[src/rtl/opcode_tag_decoder_pkg.sv]
// -----------------------------------------------------------------------------
// opcode_tag_decoder_pkg
// Shared types and constants for the opcodeEnA tag encoding.
//   tag = OPCODEABASE_<type> + offset, so type = tag[8:6] and offset = tag[5:0].
// Contents:
//   opcodeTagT     9-bit encoded tag
//   opcodeEnumT    3-bit command type
//   OPCODEABASE_*  per-type tag base values
//   opcodeDecSt    decoded {op_type, offset} pair carried through the skid buffer
//   occStateT      occupancy states of the 2-entry skid buffer
//   tag_is_valid / decode_tag helper functions
// -----------------------------------------------------------------------------
package opcode_tag_decoder_pkg;

  typedef logic [8:0] opcodeTagT;

  typedef enum logic [2:0] {
    OPCODEATYPE_READ  = 3'd0,
    OPCODEATYPE_WRITE = 3'd1,
    OPCODEATYPE_WAIT  = 3'd2,
    OPCODEATYPE_FLUSH = 3'd3,
    OPCODEATYPE_TRIM  = 3'd4
  } opcodeEnumT;

  localparam opcodeTagT OPCODEABASE_READ  = 9'h000;
  localparam opcodeTagT OPCODEABASE_WRITE = 9'h040;
  localparam opcodeTagT OPCODEABASE_WAIT  = 9'h080;
  localparam opcodeTagT OPCODEABASE_FLUSH = 9'h0C0;
  localparam opcodeTagT OPCODEABASE_TRIM  = 9'h100;

  localparam int OPCODE_OFFSET_W = 6;
  localparam opcodeEnumT OPCODE_TYPE_MAX = OPCODEATYPE_TRIM;

  // "type" is a reserved word, so the type field is called op_type.
  typedef struct packed {
    opcodeEnumT                  op_type;
    logic [OPCODE_OFFSET_W-1:0]  offset;
  } opcodeDecSt;

  localparam int OPCODE_DEC_W = $bits(opcodeDecSt);

  typedef enum logic [1:0] {
    OCC_EMPTY = 2'd0,
    OCC_ONE   = 2'd1,
    OCC_TWO   = 2'd2
  } occStateT;

  // Type fields above TRIM (tags 0x140..0x1FF) carry no command.
  function automatic logic tag_is_valid(input opcodeTagT tag);
    return (tag[8:6] <= OPCODE_TYPE_MAX);
  endfunction

  function automatic opcodeDecSt decode_tag(input opcodeTagT tag);
    opcodeDecSt d;
    d.op_type = opcodeEnumT'(tag[8:6]);
    d.offset  = tag[OPCODE_OFFSET_W-1:0];
    return d;
  endfunction

endpackage

[src/rtl/opcode_skid_buffer.sv]
// -----------------------------------------------------------------------------
// opcode_skid_buffer
// Generic 2-entry ready/valid skid buffer: an output register plus one skid
// register. Full throughput; in_ready is registered (low only when the skid
// register is occupied). Ordering is preserved.
// Ports:
//   clk, rst_n            clock, synchronous active-low reset
//   in_valid/in_ready     upstream handshake, in_data W bits
//   out_valid/out_ready   downstream handshake, out_data W bits (registered)
// -----------------------------------------------------------------------------
module opcode_skid_buffer
  import opcode_tag_decoder_pkg::*;
#(
  parameter int W = OPCODE_DEC_W
) (
  input  logic         clk,
  input  logic         rst_n,
  input  logic         in_valid,
  output logic         in_ready,
  input  logic [W-1:0] in_data,
  output logic         out_valid,
  input  logic         out_ready,
  output logic [W-1:0] out_data
);

  occStateT       state_r;
  occStateT       state_s;
  logic           in_ready_r;
  logic           out_valid_r;
  logic [W-1:0]   out_data_r;
  logic [W-1:0]   skid_data_r;
  logic           in_xfer_s;
  logic           out_xfer_s;
  logic           load_out_in_s;
  logic           load_out_skid_s;
  logic           load_skid_s;

  assign in_xfer_s  = in_valid & in_ready_r;
  assign out_xfer_s = out_valid_r & out_ready;

  // Occupancy next-state and register-load selects.
  always_comb begin
    state_s         = state_r;
    load_out_in_s   = 1'b0;
    load_out_skid_s = 1'b0;
    load_skid_s     = 1'b0;
    case (state_r)
      OCC_EMPTY: begin
        if (in_xfer_s) begin
          state_s       = OCC_ONE;
          load_out_in_s = 1'b1;
        end else begin
          state_s = OCC_EMPTY;
        end
      end
      OCC_ONE: begin
        if (in_xfer_s && out_xfer_s) begin
          state_s       = OCC_ONE;
          load_out_in_s = 1'b1;
        end else if (in_xfer_s) begin
          // Output held: park the new entry in the skid register.
          state_s     = OCC_TWO;
          load_skid_s = 1'b1;
        end else if (out_xfer_s) begin
          state_s = OCC_EMPTY;
        end else begin
          state_s = OCC_ONE;
        end
      end
      OCC_TWO: begin
        // in_ready is low here, so only a drain can happen.
        if (out_xfer_s) begin
          state_s         = OCC_ONE;
          load_out_skid_s = 1'b1;
        end else begin
          state_s = OCC_TWO;
        end
      end
      default: begin
        state_s = OCC_EMPTY;
      end
    endcase
  end

  // State, handshake flags and data registers.
  always_ff @(posedge clk) begin
    if (!rst_n) begin
      state_r     <= OCC_EMPTY;
      in_ready_r  <= 1'b1;
      out_valid_r <= 1'b0;
      out_data_r  <= {W{1'b0}};
      skid_data_r <= {W{1'b0}};
    end else begin
      state_r     <= state_s;
      in_ready_r  <= (state_s != OCC_TWO);
      out_valid_r <= (state_s != OCC_EMPTY);
      if (load_out_in_s) begin
        out_data_r <= in_data;
      end else if (load_out_skid_s) begin
        out_data_r <= skid_data_r;
      end
      if (load_skid_s) begin
        skid_data_r <= in_data;
      end
    end
  end

  assign in_ready  = in_ready_r;
  assign out_valid = out_valid_r;
  assign out_data  = out_data_r;

endmodule

[src/rtl/opcode_tag_decoder.sv]
// -----------------------------------------------------------------------------
// opcode_tag_decoder
// Splits a stream of 9-bit opcodeTagT tags into {opcodeEnumT, 6-bit offset}.
// Valid tags pass through a 2-entry skid buffer (registered output, one-cycle
// latency, full throughput). Invalid tags (type field > TRIM) are consumed,
// never forwarded, and reported via err_pulse / err_sticky / err_tag.
// Optional feature macro: OPCODE_TAG_DECODER_STATS_EN
//   defined   : five saturating CNT_W per-type output-transfer counters,
//               read through stat_sel -> stat_cnt (registered, 1-cycle latency)
//   undefined : no counters, stat_cnt tied to 0
// Ports:
//   clk, rst_n                      clock, synchronous active-low reset
//   in_valid/in_ready/in_tag        tag input handshake
//   out_valid/out_ready             decoded command handshake
//   out_type, out_offset            decoded command
//   err_pulse, err_sticky, err_tag  invalid-tag reporting; err_clr clears
//   stat_sel, stat_cnt              statistics read port
// -----------------------------------------------------------------------------
module opcode_tag_decoder
  import opcode_tag_decoder_pkg::*;
#(
  parameter int CNT_W = 16
) (
  input  logic             clk,
  input  logic             rst_n,
  input  logic             in_valid,
  output logic             in_ready,
  input  logic [8:0]       in_tag,
  output logic             out_valid,
  input  logic             out_ready,
  output logic [2:0]       out_type,
  output logic [5:0]       out_offset,
  output logic             err_pulse,
  output logic             err_sticky,
  output logic [8:0]       err_tag,
  input  logic             err_clr,
  input  logic [2:0]       stat_sel,
  output logic [CNT_W-1:0] stat_cnt
);

  opcodeDecSt  in_dec_s;
  opcodeDecSt  out_dec_s;
  logic        tag_ok_s;
  logic        in_xfer_s;
  logic        bad_xfer_s;
  logic        out_xfer_s;
  logic        err_pulse_r;
  logic        err_sticky_r;
  opcodeTagT   err_tag_r;

  assign tag_ok_s   = tag_is_valid(in_tag);
  assign in_dec_s   = decode_tag(in_tag);
  assign in_xfer_s  = in_valid & in_ready;
  assign bad_xfer_s = in_xfer_s & ~tag_ok_s;
  assign out_xfer_s = out_valid & out_ready;

  // Invalid tags never enter the buffer, but are still consumed because
  // in_ready comes straight from the buffer.
  opcode_skid_buffer #(
    .W (OPCODE_DEC_W)
  ) u_skid (
    .clk       (clk),
    .rst_n     (rst_n),
    .in_valid  (in_valid & tag_ok_s),
    .in_ready  (in_ready),
    .in_data   (in_dec_s),
    .out_valid (out_valid),
    .out_ready (out_ready),
    .out_data  (out_dec_s)
  );

  assign out_type   = out_dec_s.op_type;
  assign out_offset = out_dec_s.offset;

  // Error capture: first error since clear wins; an error in the same cycle
  // as err_clr takes priority over the clear.
  always_ff @(posedge clk) begin
    if (!rst_n) begin
      err_pulse_r  <= 1'b0;
      err_sticky_r <= 1'b0;
      err_tag_r    <= 9'h000;
    end else begin
      err_pulse_r <= bad_xfer_s;
      if (bad_xfer_s) begin
        err_sticky_r <= 1'b1;
        if (!err_sticky_r || err_clr) begin
          err_tag_r <= in_tag;
        end
      end else if (err_clr) begin
        err_sticky_r <= 1'b0;
        err_tag_r    <= 9'h000;
      end
    end
  end

  assign err_pulse  = err_pulse_r;
  assign err_sticky = err_sticky_r;
  assign err_tag    = err_tag_r;

`ifdef OPCODE_TAG_DECODER_STATS_EN
  logic [CNT_W-1:0] cnt_r [5];
  logic [CNT_W-1:0] stat_cnt_r;

  // Per-type saturating counters and registered read port.
  always_ff @(posedge clk) begin
    if (!rst_n) begin
      for (int i = 0; i < 5; i++) begin
        cnt_r[i] <= {CNT_W{1'b0}};
      end
      stat_cnt_r <= {CNT_W{1'b0}};
    end else begin
      if (out_xfer_s && (cnt_r[out_type] != {CNT_W{1'b1}})) begin
        cnt_r[out_type] <= cnt_r[out_type] + {{(CNT_W-1){1'b0}}, 1'b1};
      end
      if (stat_sel <= 3'd4) begin
        stat_cnt_r <= cnt_r[stat_sel];
      end else begin
        stat_cnt_r <= {CNT_W{1'b0}};
      end
    end
  end

  assign stat_cnt = stat_cnt_r;
`else
  logic stat_unused_s;
  assign stat_unused_s = (^stat_sel) ^ out_xfer_s;
  assign stat_cnt      = {CNT_W{1'b0}};
`endif

endmodule

[config.mk]
export PLATFORM = asap7
export DESIGN_NAME = opcode_tag_decoder
export DESIGN_NICKNAME = d
export VERILOG_FILES = /design/src/rtl/opcode_tag_decoder_pkg.sv /design/src/rtl/opcode_skid_buffer.sv /design/src/rtl/opcode_tag_decoder.sv
export SDC_FILE = /design/constraint.sdc
export NUM_CORES = 1
export LEC_CHECK = 0
export BUFFER_PORTS_ARGS = -buffer_cell BUFx3_ASAP7_75t_R
export CORE_MARGIN = 0.5
export CORE_UTILIZATION = 35
export CORNER = TC
export DETAILED_ROUTE_END_ITERATION = 8
export GPL_TIMING_DRIVEN = 0
export MAX_ROUTING_LAYER = M5
export PLACE_DENSITY = 0.69
export SLEW_MARGIN = 20
export SYNTH_ARGS = -nofsm -noshare
export SYNTH_HDL_FRONTEND = slang
export SYNTH_SLANG_ARGS = --single-unit
[constraint.sdc]
# times in ps, capacitances in fF
create_clock -name clk -period 490 [get_ports clk]
set_clock_uncertainty 15 [all_clocks]
set_input_delay 0 -clock clk [delete_from_list [all_inputs] [get_ports clk]]
set_output_delay 0 -clock clk [all_outputs]
set_load 0.5 [all_outputs]
==> results of run 1 <==
==> cells in the mapped netlist, types with 2 or more instances <==
cell type / instances / area, µm²
AND3x1: 10 / 0.875
AND5x1: 9 / 1.05
AO21x1: 2 / 0.175
AOI21x1: 11 / 1.28
AOI221x1: 9 / 1.84
BUFx2: 28 / 2.04
DFFHQNx1: 33 / 9.62
INVx1: 35 / 1.53
NAND2x1: 11 / 0.962
NOR2x1: 2 / 0.175
OA211x2: 11 / 1.28
OA21x2: 12 / 1.22
OR3x1: 19 / 1.66
OR4x1: 2 / 0.204
==> what timing repair did <==
item                                   4_1_cts  5_1_grt
setup endpoints to repair                    0        0
hold buffers                                48        0
endpoints found under the hold margin       33        0
==> final cells by class <==
class | instances | area, µm²
plain buffers | 32 | 2.49
well taps | 62 | 1.81
repair buffers | 82 | 6.47
clock buffers | 8 | 1.21
fillers | 374 | 35.4
flip-flops and latches | 33 | 9.62
inverters | 36 | 1.59
tie cells | 16 | 0.700
multi-input cells | 106 | 11.7
==> per-stage QoR <==
step                      utilization [%]  power, W
after global placement               43.5  0.000131
after global routing                 50.2  0.000215
after floorplan                         -  0.000120
after CTS                            50.2  0.000211
final                                50.2  0.000210
after detailed placement             43.5  0.000131
==> state kept, by name, summed over array words and instances, names as in the netlist <==
signal,cells
err_tag,9
u_skid.out_data,9
u_skid.skid_data_r,9
u_skid.state_r,2
err_pulse,1
err_sticky,1
u_skid.in_ready,1
u_skid.out_valid,1
==> logic make-up after synthesis <==
logic type,after synthesis
compound gates,47
buf+inv,68
flops,33
other cells,1
simple gates,59
==> metal layers <==
layer	routed length, µm	GRT usage (%)	vias up	share of wire [%]
M5	19	2.30	0	3.6
M7	0	-	-	0
M1	-	-	889	-
M6	0	-	0	0
M4	57	1.84	33	11
M3	240	14.3	158	46
M2	207	17.8	1084	40
==> worst max-delay path, delay by kind of cell, from the launching register on <==
kind | cells | cell delay [ps]
buf+inv | 4 | 95
flops | 1 | 69
simple gates | 2 | 61
compound gates | 1 | 11
==> worst paths after layout <==
| check | end | slack, ps | cells past startpoint |
|---|---|---|---|
| worst min register to register | err_tag[8] | 60 | 2 |
| worst max-delay path | err_tag[2] | 228 | 7 |
| worst min-delay path | err_tag[8] | 0.2 | 5 |
| worst max register to register | err_tag[2] | 228 | 7 |
==> report_power, final <==
group / total (W) / leakage [nW] / switching [W] / internal (W)
logic: 0.0000451 / 25.1 / 0.0000219 / 0.0000231
clock network: 0.0000765 / 1.67 / 0.0000290 / 0.0000476
registers: 0.0000887 / 7.32 / 0.00000287 / 0.0000858
==> results.txt, run 1 <==
----------------------------------------------------
[Place]
  Total instance count after detailed placement ... 319
  GP Congestion ... 0.558
  Worst slack, placed ... 250 ps
  Detailed placer's ending HPWL ... 366 µm
  Placed Area ... 30.9 µm²
  Count of buffers from port buffering ... 34

[Worst setup path]
  Sort of element at the end of the critical path ... register
  Critical path origin ... u_skid.in_ready
  Type of the setup path with the least slack ... reg -> reg
  Longest individual stage delay on the worst path ... 69 ps
  Cells along the critical path ... INVx2 > AND4x2 > BUFx4f > NAND2x1 > BUFx2 > AOI21x1 > BUFx2
  Crit start category ... register
  FF-to-FF Start ... u_skid.in_ready
  Library cell appearing most often on the critical path ... BUFx2
  Slowest CP cell ... DFFHQNx1
  Required time of the critical path ... 519 ps
  Critical Path AT ... 291 ps
  Crit path max fanout ... 10

[Die]
  Core area ... 71.0 µm²
  I/O pin total ... 55
  Row count ... 31
  Die area ... 90.7 µm²
  Die Wd ... 9.53 µm
  Die height ... 9.53 µm
  Effective utilization at floorplan ... 35.9%

[Logic synthesis]
  Adder and majority cell fraction of the synthesized area ... 0%
  Number of flip-flops and latches in the synthesized netlist ... 33
  Yosys warning count ... 1
  Portion of the post-synthesis area used by sequential elements ... 37.8%
  Async set or reset register ratio after synthesis ... 0%
  Post-synth cell types ... 28
  Combinational family with the most area after synthesis ... compound AO/OA/AOI/OAI gates
  Synth Flop Type ... DFFHQNx1
  Synthesized-area fraction occupied by ao, oa, aoi and oai cells ... 23.8%
  Area share of xor/xnor cells in the synthesized design ... 0%
  Avg Cell Area, Syn ... 0.122 µm²
  Summed instance area of the synthesized netlist ... 25.4 µm²
  Post-Syn Instances ... 208
  Basic-gate share of the synthesized area counting and, or, nand and nor cells ... 22.1%

[Layout]
  Area growth from synthesis to layout ... 39.9%
  Number of non-filler instances in the completed layout ... 375
  Commonest non-fill, non-tap cell in the layout ... BUFx2
  Final nets ... 329
  Fraction of final layout cells sized beyond drive strength 1 ... 47.9%
  ANT cells ... 0
  Cell area after layout ... 35.6 µm²
  Most used cells in the layout excluding fill and tap cells ... 81 x BUFx2, 35 x INVx1, 35 x BUFx3

[CTS]
  Post-CTS Repair Setup Buffers ... 0
  CTS clk-pin slew, worst paths ... 36 ps
  Depth of the CTS H-tree ... 2
  Maximum buffer depth of the clock tree ... 2
  Clock tree from TritonCTS ... built
  Root buffer cell ... BUFx2
  Post-cts repair resize count ... 0
  TritonCTS Buffers ... 5
  TritonCTS sink count ... 33
  Later-pin clock latency in the skew report ... 53 ps

[STA]
  Headroom to the max-slew limit ... 80.1%
  Maximum clock rate ... 3820 MHz
  Worst Setup Slack, final ... 228 ps
  Final min period ... 262 ps
  Final Cycle Share ... 53.4%
  Total setup violations reported at the end of the flow ... 0
  Max-slew violation count ... 0
  Fin Hold WS ... 0.160 ps
  Sum Neg Setup Slack ... 0 ps
  Number of hold violations in the final report ... 0
  Setup repair after global routing missed its margin ... false
  Actual slew at the worst max-slew pin ... 63.6 ps

[Power]
  Power per standard cell area ... 5910 nW/µm²
  Leakage Power ... 34.1 nW
  Maximum vdd ir drop ... 1260 µV

[Drt]
  First DRT Iteration DRCs ... 37
  Detailed-route wire length ... 524 µm
  Per-cell via count in the routed design ... 5.77
  Detailed-route via count ... 2164
  Routed wire length per instance ... 1.40 µm
  Total DRC errors in the routed layout ... 0
  Antenna Nets Post-Route ... 0
  Router iterations before antenna repair ... 4

[GRT]
  Final global-route overflow total ... 0
  Overall Global Routing Usage ... 9.69%
  First-pass GRT wire length ... 852 µm
  Number of global-route vias before repair ... 1906
  Maximum number of pins on one net before global-route repair ... 12

[Flow run]
  Number of maximum-capacitance constraint violations ... 0

[Outcome]
  Outcome ... finished, final reports clean

[Min path]
  Startpoint of the tightest hold check path ... err_clr
  Min-Delay Path Class ... in -> reg

----------------------------------------------------
(Power assumes the default switching activity.)
==> run 2: changes to the inputs <==
--- a/config.mk
+++ b/config.mk
@@ -5,6 +5,7 @@
 export SDC_FILE = /design/constraint.sdc
 export NUM_CORES = 1
 export LEC_CHECK = 0
+export ABC_AREA = 1
 export BUFFER_PORTS_ARGS = -buffer_cell BUFx3_ASAP7_75t_R
 export CORE_MARGIN = 0.5
 export CORE_UTILIZATION = 35
@@ -12,7 +13,7 @@
 export DETAILED_ROUTE_END_ITERATION = 8
 export GPL_TIMING_DRIVEN = 0
 export MAX_ROUTING_LAYER = M5
-export PLACE_DENSITY = 0.69
+export PLACE_DENSITY = 0.71
 export SLEW_MARGIN = 20
 export SYNTH_ARGS = -nofsm -noshare
 export SYNTH_HDL_FRONTEND = slang
==> constraint.sdc (replaced) <==
# times in ps, capacitances in fF
create_clock -name clk -period 230 [get_ports clk]
set_clock_uncertainty 15 [all_clocks]
set_input_delay 0 -clock clk [delete_from_list [all_inputs] [get_ports clk]]
set_output_delay 0 -clock clk [all_outputs]
set_load 0.5 [all_outputs]
==> results.txt, run 2 <==
----------------------------------------------------
[Logic synthesis]
  Most instantiated library cell after synthesis ... INVx1
  Portion of the post-synthesis area used by sequential elements ... 36.9%
  Avg Cell Area, Syn ... 0.118 µm²
  Synth top cells by count ... 39 x INVx1, 33 x DFFHQNx1, 28 x AOI21x1, 26 x NOR2x1, 24 x NAND2x1
  Post-Syn Instances ... 222
  Async set or reset register ratio after synthesis ... 0%
  Summed instance area of the synthesized netlist ... 26.1 µm²
  Basic-gate share of the synthesized area counting and, or, nand and nor cells ... 26.6%
  Share of the synthesized area in the top cell type ... 36.9%
  Yosys warning count ... 1
  Synth Flop Type ... DFFHQNx1
  Combinational family with the most area after synthesis ... simple AND/OR/NAND/NOR gates
  Post-synth cell types ... 17
  Post-synth top area cell ... DFFHQNx1
  Synthesized-area fraction occupied by ao, oa, aoi and oai cells ... 22.3%
  Area share of xor/xnor cells in the synthesized design ... 0%
  Top cells by area, synth ... DFFHQNx1 37%, AOI21x1 13%, NOR2x1 8.7%
  Number of flip-flops and latches in the synthesized netlist ... 33
  Adder and majority cell fraction of the synthesized area ... 0%

[GRT]
  Maximum number of pins on one net before global-route repair ... 11
  Final global-route overflow total ... 0
  Overall Global Routing Usage ... 8.79%
  Number of global-route vias before repair ... 1933
  First-pass GRT wire length ... 787 µm

[Layout]
  Final nets ... 341
  Number of non-filler instances in the completed layout ... 386
  Area growth from synthesis to layout ... 38.8%
  Most used cells in the layout excluding fill and tap cells ... 62 x BUFx2, 43 x BUFx3, 37 x INVx1
  Fraction of final layout cells sized beyond drive strength 1 ... 39.2%
  Core Util, Final ... 50.4%
  ANT cells ... 0
  Multi-input gate area in the final layout ... 13.3 µm²
  Commonest non-fill, non-tap cell in the layout ... BUFx2
  Number of inserted filler cells in the final layout ... 420
  Register area ... 9.62 µm²

[CTS]
  Depth of the CTS H-tree ... 2
  Maximum buffer depth of the clock tree ... 2
  Clock tree from TritonCTS ... built
  Later-pin clock latency in the skew report ... 51 ps
  Root buffer cell ... BUFx2
  CTS clk-pin slew, worst paths ... 29 ps
  TritonCTS Buffers ... 5
  TritonCTS sink count ... 33

[Outcome]
  Outcome ... finished, final reports clean

[Worst setup path]
  Sort of element at the end of the critical path ... register
  Longest individual stage delay on the worst path ... 61 ps
  Cells along the critical path ... INVx2 > NAND2x2 > NOR2x1 > INVx3 > NOR2x1 > NOR2x1 > AOI21x1
  Required time of the critical path ... 252 ps
  Critical Path AT ... 248 ps
  Critical path origin ... u_skid.state_r[1]
  Crit path max fanout ... 10
  Type of the setup path with the least slack ... reg -> reg
  Slowest CP cell ... DFFHQNx1
  Crit start category ... register
  Library cell appearing most often on the critical path ... NOR2x1
  FF-to-FF Start ... u_skid.state_r[1]

[Drt]
  Post-route M2 wirelength ... 186 µm
  Detailed-route wire length ... 467 µm
  Highest routed metal layer ... M5
  Antenna Nets Post-Route ... 0
  Per-cell via count in the routed design ... 5.12
  Sum of M4 wire segment lengths after detailed routing ... 38 µm
  Detailed-route via count ... 1975
  Total DRC errors in the routed layout ... 0
  Router iterations before antenna repair ... 2
  Routed wire length per instance ... 1.21 µm
  M3 routed WL ... 223 µm
  First DRT Iteration DRCs ... 19

[Die]
  Die Wd ... 9.64 µm
  Die height ... 9.64 µm
  Row count ... 31
  Die area ... 92.8 µm²
  Effective utilization at floorplan ... 36.3%
  I/O pin total ... 55
  Core area ... 71.9 µm²

[STA]
  Setup repair after global routing missed its margin ... true
  Worst Setup Slack, final ... 4.38 ps
  Total setup violations reported at the end of the flow ... 0
  Final min period ... 226 ps
  Max-slew violation count ... 0
  Actual slew at the worst max-slew pin ... 88.3 ps
  Number of hold violations in the final report ... 0
  Maximum clock rate ... 4430 MHz
  Final Cycle Share ... 98.1%
  Sum Neg Setup Slack ... 0 ps
  Headroom to the max-slew limit ... 72.4%

[Power]
  Leakage Power ... 33.0 nW
  Post-layout total power ... 0.000372 W
  Maximum vdd ir drop ... 2740 µV
  Power per standard cell area ... 10300 nW/µm²

[Min path]
  Min-Delay Path Class ... in -> reg
  Startpoint of the tightest hold check path ... out_ready

[Place]
  Detailed placer's ending HPWL ... 334 µm
  Total instance count after detailed placement ... 333
  Count of buffers from port buffering ... 34
  Worst slack, placed ... -18.2 ps
  GP Congestion ... 0.524

[Flow run]
  Number of maximum-capacitance constraint violations ... 0

----------------------------------------------------
run 2: changes by cell type after synthesis, sizes merged, moves of 10 or more:
cell	before	now
OA211	11	0
OR3	19	0
AND3	10	0
AOI21	11	28
NAND2	11	24
NOR2	3	26
OAI21	1	12
OA21	12	2
run 2: what timing repair did:
| action | 4_1_cts | 5_1_grt |
|---|---|---|
| pin swaps | 2 | 4 |
| setup buffers | 4 | 3 |
| hold buffers | 36 | 1 |
| hold endpoints to repair | 33 | 7 |
| gates cloned | 0 | 2 |
| gates resized for setup | 6 | 8 |
| endpoints found under the setup margin | 22 | 28 |
run 2: worst max-delay path: cells and delay by family, from the launching register on:
family,cells,cell delay [ps]
and+or+nand+nor,4,69
DFF,1,61
buffers and inverters,2,48
AOI/OAI and AO/OA,1,13
run 2: layout make-up:
type                       instances  share of cell area [%]
multi-input combinational        124                    36.8
inverter                          42                    5.31
tap                               62                    4.99
buffer                            23                    5.11
tie                               16                    1.93
clock buffer                       7                    1.53
timing repair buffer              79                    17.7
sequential                        33                    26.6
run 2: logic make-up (layout without fill, tap and decap cells):
family	count (synthesis)	after routing
AND/OR/NAND/NOR	70	71
buffers and inverters	65	151
AO/OA/AOI/OAI	53	53
flip-flops	33	33
other	1	16
run 2: where the power goes:
group | leakage, nW | internal, W | switching, W | total [W]
clock network | 0.546 | 0.0000343 | 0.0000551 | 0.0000894
registers | 7.30 | 0.000180 | 0.00000353 | 0.000184
logic | 25.1 | 0.0000463 | 0.0000524 | 0.0000987
run 2: metrics by stage:
stage / hold WS, ps / area, µm²
floorplan: -5.69 / 26.8
global placement: 12.7 / 31.6
detailed placement: 13.3 / 31.6
CTS: 3.36 / 35.4
global route: 4.59 / 36.2
finish: 5.16 / 36.2
run 2: path summary, 6_finish.rpt:
kind / endpoint / slack (ps) / cells after the start
setup / recovery: u_skid.out_data[5] / 4 / 7
hold / removal: u_skid.out_valid / 5 / 7
setup reg to reg: u_skid.out_data[5] / 4 / 7
hold reg to reg: err_tag[5] / 48 / 3
run 2: routing by layer:
| metal | vias to the layer above | GRT usage (%) |
|---|---|---|
| M6 | 0 | - |
| M2 | 994 | 15.0 |
| M3 | 85 | 13.1 |
| M5 | 0 | 2.31 |
| M4 | 31 | 2.59 |
| M1 | 865 | - |
| M7 | - | - |
